===== config.mk =====
export PLATFORM = asap7
export DESIGN_NAME = accel_seq
export DESIGN_NICKNAME = d
export VERILOG_FILES = /design/src/rtl/accel_pkg.sv /design/src/rtl/accel_seq.sv
export SDC_FILE = /design/constraint.sdc
export NUM_CORES = 1
export LEC_CHECK = 0
export BUFFER_PORTS_ARGS = -buffer_cell BUFx2_ASAP7_75t_R
export CAP_MARGIN = 20
export CORE_MARGIN = 1
export CORE_UTILIZATION = 58
export CORNER = TC
export CTS_CLUSTER_SIZE = 40
export DETAILED_ROUTE_END_ITERATION = 10
export PLACE_DENSITY = 0.93
export SLEW_MARGIN = 20
export SYNTH_ARGS = -nofsm -noshare
export SYNTH_HDL_FRONTEND = slang
export SYNTH_SLANG_ARGS = --single-unit

===== constraint.sdc =====
# times in ps, capacitances in fF
create_clock -name clk -period 451 [get_ports clk]
set_input_delay 22.55 -clock clk [delete_from_list [all_inputs] [get_ports clk]]
set_output_delay 22.55 -clock clk [all_outputs]
set_load 5 [all_outputs]

===== src/rtl/accel_pkg.sv =====
// rtl/accel_pkg.sv - shared opcode/state types and saturating accumulate helper
package accel_pkg;

    typedef enum logic [1:0] {
        OP_COS_FT  = 2'd0,
        OP_COS_FX  = 2'd1,
        OP_COS_ACC = 2'd2,
        OP_ACC_RD  = 2'd3
    } op_t;

    typedef enum logic [1:0] {
        IDLE = 2'd0,
        BUSY = 2'd1,
        RESP = 2'd2
    } state_t;

    localparam logic [31:0] ACC_SAT_MAX = 32'h7FFF_FFFF;
    localparam logic [31:0] ACC_SAT_MIN = 32'h8000_0000;

    // Overflow only when both operands share a sign that the sum does not.
    function automatic logic [31:0] sat_add(input logic [31:0] a, input logic [31:0] b);
        logic [31:0] s;
        s = a + b;
        if (!a[31] && !b[31] && s[31]) begin
            return ACC_SAT_MAX;
        end
        if (a[31] && b[31] && !s[31]) begin
            return ACC_SAT_MIN;
        end
        return s;
    endfunction

endpackage


===== src/rtl/accel_seq.sv =====
// rtl/accel_seq.sv - Nios II custom-instruction sequencer for the cosine datapath
module accel_seq #(
    parameter int LATENCY = 4
) (
    input  logic        clk,
    input  logic        rst,
    input  logic        clk_en,
    input  logic        start,
    input  logic [31:0] dataa,
    input  logic [1:0]  n,
    output logic        done,
    output logic [31:0] result,
    output logic [31:0] dp_x_ft,
    input  logic [23:0] dp_y_fx,
    input  logic [31:0] dp_y_ft
);
    import accel_pkg::*;

    localparam logic [3:0] CNT_INIT = 4'(LATENCY - 1);

    state_t      state;
    state_t      state_next;
    logic [3:0]  cnt;
    logic [31:0] acc;
    logic [31:0] op_reg;
    op_t         n_reg;
    logic [31:0] fx_ext;
    logic [31:0] acc_sum;

    assign fx_ext  = {{8{dp_y_fx[23]}}, dp_y_fx};
    assign acc_sum = sat_add(acc, fx_ext);
    assign dp_x_ft = op_reg;
    // Gated by rst so an aborted instruction never shows a completion.
    assign done    = (state == RESP) && clk_en && !rst;

    always_ff @(posedge clk) begin
        if (rst) begin
            state <= IDLE;
        end else if (clk_en) begin
            state <= state_next;
        end
    end

    always_comb begin
        state_next = state;
        case (state)
            IDLE: begin
                if (start) begin
                    state_next = (op_t'(n) == OP_ACC_RD) ? RESP : BUSY;
                end
            end
            BUSY: begin
                if (cnt == 4'd0) begin
                    state_next = RESP;
                end
            end
            RESP:    state_next = IDLE;
            default: state_next = IDLE;
        endcase
    end

    always_ff @(posedge clk) begin
        if (rst) begin
            cnt    <= 4'd0;
            acc    <= 32'd0;
            result <= 32'd0;
            op_reg <= 32'd0;
            n_reg  <= OP_COS_FT;
        end else if (clk_en) begin
            case (state)
                IDLE: begin
                    if (start) begin
                        op_reg <= dataa;
                        n_reg  <= op_t'(n);
                        cnt    <= CNT_INIT;
                        if (op_t'(n) == OP_ACC_RD) begin
                            result <= acc;
                            acc    <= 32'd0;
                        end
                    end
                end
                BUSY: begin
                    if (cnt != 4'd0) begin
                        cnt <= cnt - 4'd1;
                    end else begin
                        case (n_reg)
                            OP_COS_FT: result <= dp_y_ft;
                            OP_COS_FX: result <= fx_ext;
                            OP_COS_ACC: begin
                                acc    <= acc_sum;
                                result <= acc_sum;
                            end
                            default: ;
                        endcase
                    end
                end
                default: ;
            endcase
        end
    end

endmodule


==> results.yml, run 1 <==
status:
  status: "finished, final reports clean"
hold_path:
  min_path_type: "input pin to flip-flop"
  hold_start: "dp_y_ft[2]"
place:
  hpwl_um: 2410
  port_buffers: 158
  post-place-ws_ps: 19.2
  gp_congestion: 0.652
routing:
  wire_per_inst_um: 2.67
  postRouteAntennaNets: 0
  drt_iter0_markers: 375
  totalWireLength_um: 3630
  vias: 11600
  post-route-drc-count: 0
  vias_per_cell: 8.51
  drtPass1Iterations: 4
job:
  maxCapViolations: 0
synth:
  synthCells: 1022
  synth-async-reset-ratio_pct: 0
  synth_comb_area_leader: "compound AO/OA/AOI/OAI gates"
  ys_types: 46
  ys_ff_latch: 104
  yosys_warnings: 1
  avgSynthCellArea_um2: 0.118
  synth-simple-area-share_pct: 22.8
  syn_area_um2: 120
  synth_seq_area_share_pct: 25.2
  synth_nets: 1117
  synth_fa_ha_area_share_pct: 0.606
  synth_xor_area_share_pct: 7.41
  synth-compound-area-share_pct: 35.0
  dominantRegCellSynth: "DFFHQNx1"
sta:
  fmax_ghz: 2.24
  final_hold_viol_count: 0
  finalClockSkew_ps: 8.02
  relSlewSlack_pct: 31.8
  setup_tns_ps: 0
  post-route-min-period_ps: 446
  tightest_slew_ps: 218
  drv_slew: 0
  layout_setup_ws_ps: 5.22
  setup_violations: 0
  fin_crit_sh_pct: 98.8
floorplanning:
  coreArea_um2: 206
  rows: 53
  die_h_um: 16.4
  io_pins: 159
  fp.dieW_um: 16.4
  start_util_pct: 58.5
  die_area_um2: 269
worst_setup_path:
  end_kind: "flip-flop"
  critPathLaunch: "acc[0]"
  setup.worst_path.start_class: "flip-flop"
  path_class: "flip-flop to flip-flop"
  critPathMaxFanout: 3
  crit_arrival_ps: 505
  crit-reg2reg-launch: "acc[0]"
  required_ps: 510
global_route:
  grt-busiest-layer: "M3"
  grt_pass1_vias: 10600
  grt_max_degree: 69
  grt_pass1_wl_um: 5420
  m3_usage_pct: 34.2
  grt_util_all_layers_pct: 16.1
  grtUsagem2_pct: 32.6
  overflow: 0
  m4_usage_pct: 4.09
clocking:
  clock_latency_ps: 73
  cts_buffer_depth: 2
  clk_pin_slew_worst_paths_ps: 35
  cts_root_buffer: "BUFx4"
  clkSinkCount: 104
  tritoncts: "built"
  cts_buffers: 9
  cts_max_level: 3
layout:
  n_antenna_cell: 0
  drive_gt1_share_pct: 47.8
  area_growth_pct: 18.1
  finish.net_count: 1344
pwr:
  ir_drop_mv: 2.05
  power_density_nw_per_um2: 5090
  leakage_uw: 0.133
[area by class of cell]
class,count,area [um^2]
clock buffers,10,1.04
clock inverters,6,1.28
flip-flops and latches,104,30.3
multi-input cells,720,79.2
well taps,106,3.09
repair buffers,283,21.2
inverters,131,5.80
fillers,920,63.6
[where the power goes]
part	internal (uW)	switching (uW)	total, uW
clock	50.6	113	164
combinational	117	138	255
sequential	293	10.9	304
[synthesized netlist by cell type (23+ instances only)]
master,count,share of area [%]
AND2x2,72,5.2
AND3x1,41,3.0
AO21x1,97,7.1
BUFx2,64,3.9
DFFHQNx1,104,25
INVx1,129,4.7
NAND2x1,73,5.3
NOR2x1,23,1.7
OA211x2,70,6.8
OA21x2,42,3.6
OR2x2,29,2.1
OR3x1,28,2.0
XNOR2x2,34,4.5
[worst paths after layout]
check / to / slack, ps / depth (start not counted)
worst max-delay path: acc[26] / 5 / 13
worst min-delay path: result[2] / 3 / 5
worst max register to register: acc[26] / 5 / 13
worst min register to register: result[20] / 58 / 1
[metal layers]
metal / wire (um) / part of all wire (%) / up-vias
M1: - / - / 4066
M2: 975 / 27 / 5899
M3: 1800 / 50 / 1307
M4: 583 / 16 / 286
M5: 260 / 7.2 / 10
M6: 5 / 0.14 / 2
M7: 3 / 0.083 / -
[cells by family after synthesis]
logic type	after synthesis
flip-flops	104
adder cells (fa/ha/maj)	5
buffers and inverters	198
XOR/XNOR	55
AND/OR/NAND/NOR	301
AO/OA/AOI/OAI	359
[worst max-delay path, stage by stage (launching register included)]
cell,delay [ps]
DFFHQNx1,62
INVx1,16
AND2x2,26
FAx1,29
INVx1,17
MAJx2,30
OA211x2,41
OA21x2,30
AO32x1,40
AO21x1,30
AO221x1,36
XNOR2x2,31
AO21x1,19
OA211x2,27
[through the flow]
| step | cells | instance area (um^2) | total power [uW] | util (%) | hold WS (ps) |
|---|---|---|---|---|---|
| finish | 1360 | 142 | 723 | 69.1 | 3.40 |
| global route | 1360 | 142 | 734 | 69.1 | 1.20 |
| CTS | 1358 | 142 | 710 | 68.9 | 0.0383 |
| detailed placement | 1254 | 133 | 549 | 64.7 | 58.4 |
| global placement | 1254 | 133 | 546 | 64.7 | 58.2 |
| floorplan | 1022 | 120 | 497 | - | 40.1 |
[repair_timing]
item / 4_1_cts / 5_1_grt
setup endpoints to repair: 0 / 5
setup buffers: 0 / 2
resized for setup: 0 / 1
hold buffers: 88 / 0
hold endpoints to repair: 53 / 0
[cells in the final DEF, fill, tap and decap left out, types with 23 or more instances in the layout]
cell and count:
NAND2x1 72, OR2x2 29, BUFx2 246, INVx1 128, OA211x2 70, NOR2x1 23, BUFx3 36, AND3x1 41
AND2x2 72, OR3x1 28, XNOR2x2 34, AO21x1 97, DFFHQNx1 104, OA21x2 42
Note: power is estimated with default switching activity, not from simulation.
==> run 2: changes to the inputs <==
--- a/config.mk
+++ b/config.mk
@@ -7,9 +7,10 @@
 export LEC_CHECK = 0
 export BUFFER_PORTS_ARGS = -buffer_cell BUFx2_ASAP7_75t_R
 export CAP_MARGIN = 20
-export CORE_MARGIN = 1
+export CORE_MARGIN = 1.2
 export CORE_UTILIZATION = 58
 export CORNER = TC
+export CTS_CLUSTER_DIAMETER = 25
 export CTS_CLUSTER_SIZE = 40
 export DETAILED_ROUTE_END_ITERATION = 10
 export PLACE_DENSITY = 0.93
==> run 2 against run 1 <==
  * Clock-buffer cell count up 2
  * Combinational power about the same
  * Sequential power about the same
  * Hold slack worse by 2.2 ps
  * First-iteration DRC count up 6.7%
  * Via count down 1.3%
  * Non-clock buffer count down 7
  * Sequential share of layout area up 0.090 points
  * Largest cell class unchanged
  * Largest power group unchanged
==> results.yml, run 2 (synthesis results as in run 1) <==
routing:
  drtPass1Iterations: 4
  post-route-drc-count: 0
  m2Wirelength_um: 984
  postRouteAntennaNets: 0
  vias: 11400
  totalWireLength_um: 3610
  wl_m4_um: 559
  wire_per_inst_um: 2.67
  vias_per_cell: 8.45
  dr_wl_m3_um: 1800
  drt_iter0_markers: 400
sta:
  setup_tns_ps: 0
  finalClockSkew_ps: 6.80
  post-route-min-period_ps: 444
  fmax_ghz: 2.25
  setup_violations: 0
  final_hold_viol_count: 0
  relSlewSlack_pct: 29.9
  tightest_slew_ps: 224
  hold-worst-slack_ps: 1.16
  fin_crit_sh_pct: 98.4
  rsz0062_at_grt: "false"
  drv_slew: 0
  layout_setup_ws_ps: 7.24
clocking:
  cts_max_level: 3
  tritoncts: "built"
  cts_buffer_depth: 2
  cts_buffers: 9
  clock_latency_ps: 73
  cts_root_buffer: "BUFx4"
  clk_pin_slew_worst_paths_ps: 35
  clkSinkCount: 104
global_route:
  overflow: 0
  grt_max_degree: 69
  grt_util_all_layers_pct: 15.1
  grt_pass1_wl_um: 5440
  grt_pass1_vias: 10300
pwr:
  ir_drop_mv: 2.29
  power_density_nw_per_um2: 5310
  leakage_uw: 0.132
layout:
  drive_gt1_share_pct: 47.6
  finish.net_count: 1337
  n_antenna_cell: 0
  final_cell_mix: "BUFx2, INVx1, DFFHQNx1, AO21x1"
  fin_util_pct: 70.3
  area_growth_pct: 17.6
  final_common_cell: "BUFx2"
floorplanning:
  die_h_um: 16.8
  io_pins: 159
  die_area_um2: 282
  rows: 52
  fp.dieW_um: 16.8
  start_util_pct: 59.8
  coreArea_um2: 201
worst_setup_path:
  required_ps: 510
  crit_top_cell: "OA211x2"
  cpLargestDelayFamily: "compound AO/OA/AOI/OAI gates"
  crit_buf_inv: 2
  max_stage_delay_ps: 73
  crit_arrival_ps: 503
  slowest_stage: "DFFHQNx1"
  setup.worst_path.start_class: "flip-flop"
  end_kind: "flip-flop"
  worstPathCellList: "INVx1 > OA211x2 > OA211x2 > BUFx3 > AO21x1 > OA211x2 > OA211x2 > AOI211x1"
  critPathMaxFanout: 18
  path_class: "flip-flop to flip-flop"
hold_path:
  min_path_type: "input pin to flip-flop"
place:
  hpwl_um: 2410
  port_buffers: 158
  gp_congestion: 0.633
  post-place-ws_ps: 19.7
status:
  status: "finished, final reports clean"
job:
  maxCapViolations: 0
-- run 2: path summary, 6_finish.rpt --
check        slack, ps         end        start  cells after the start
min                  1  result[22]  dp_y_ft[22]                      4
min reg2reg         58  result[27]   result[27]                      1
max                  7  result[22]     state[0]                      8
max reg2reg          7  result[22]     state[0]                      8
-- run 2: cell type report --
class | count | area [um^2]
clock buffer | 12 | 1.76
clock inverter | 4 | 0.671
fill | 845 | 59.6
inverter | 131 | 5.80
multi-input combinational | 720 | 79.2
sequential | 104 | 30.3
tap | 104 | 3.03
timing repair buffer | 276 | 20.6
-- run 2: what timing repair did --
item                       4_1_cts  5_1_grt
hold buffers                    87        0
setup buffers                    0        0
hold endpoints to repair        53        0
gates resized for setup          0        1
setup endpoints to repair        0        3
-- run 2: stage by stage --
step | instance area [um^2] | total power, uW | instances
after floorplan | 120 | 497 | 1022
after global placement | 133 | 545 | 1248
after detailed placement | 133 | 548 | 1248
after CTS | 141 | 737 | 1351
after global routing | 141 | 761 | 1351
final | 141 | 750 | 1351
-- run 2: power breakdown --
group	switching (uW)	total (uW)	internal [uW]
Clock	109	192	83.4
Sequential	11.0	304	293
Combinational	137	254	117
-- run 2: layer usage --
metal	up-vias	part of all wire, %	GRT usage, %
M1	4052	-	-
M6	0	0.083	0
M3	1273	50	32.3
M5	6	7.2	6.37
M4	266	15	4.49
M7	-	0	0
M2	5822	27	29.9
-- run 2: worst min-delay path, cell delays in order --
cell      delay (ps)
BUFx2             18
NAND2x1           11
OA211x2           24
AOI211x1          16
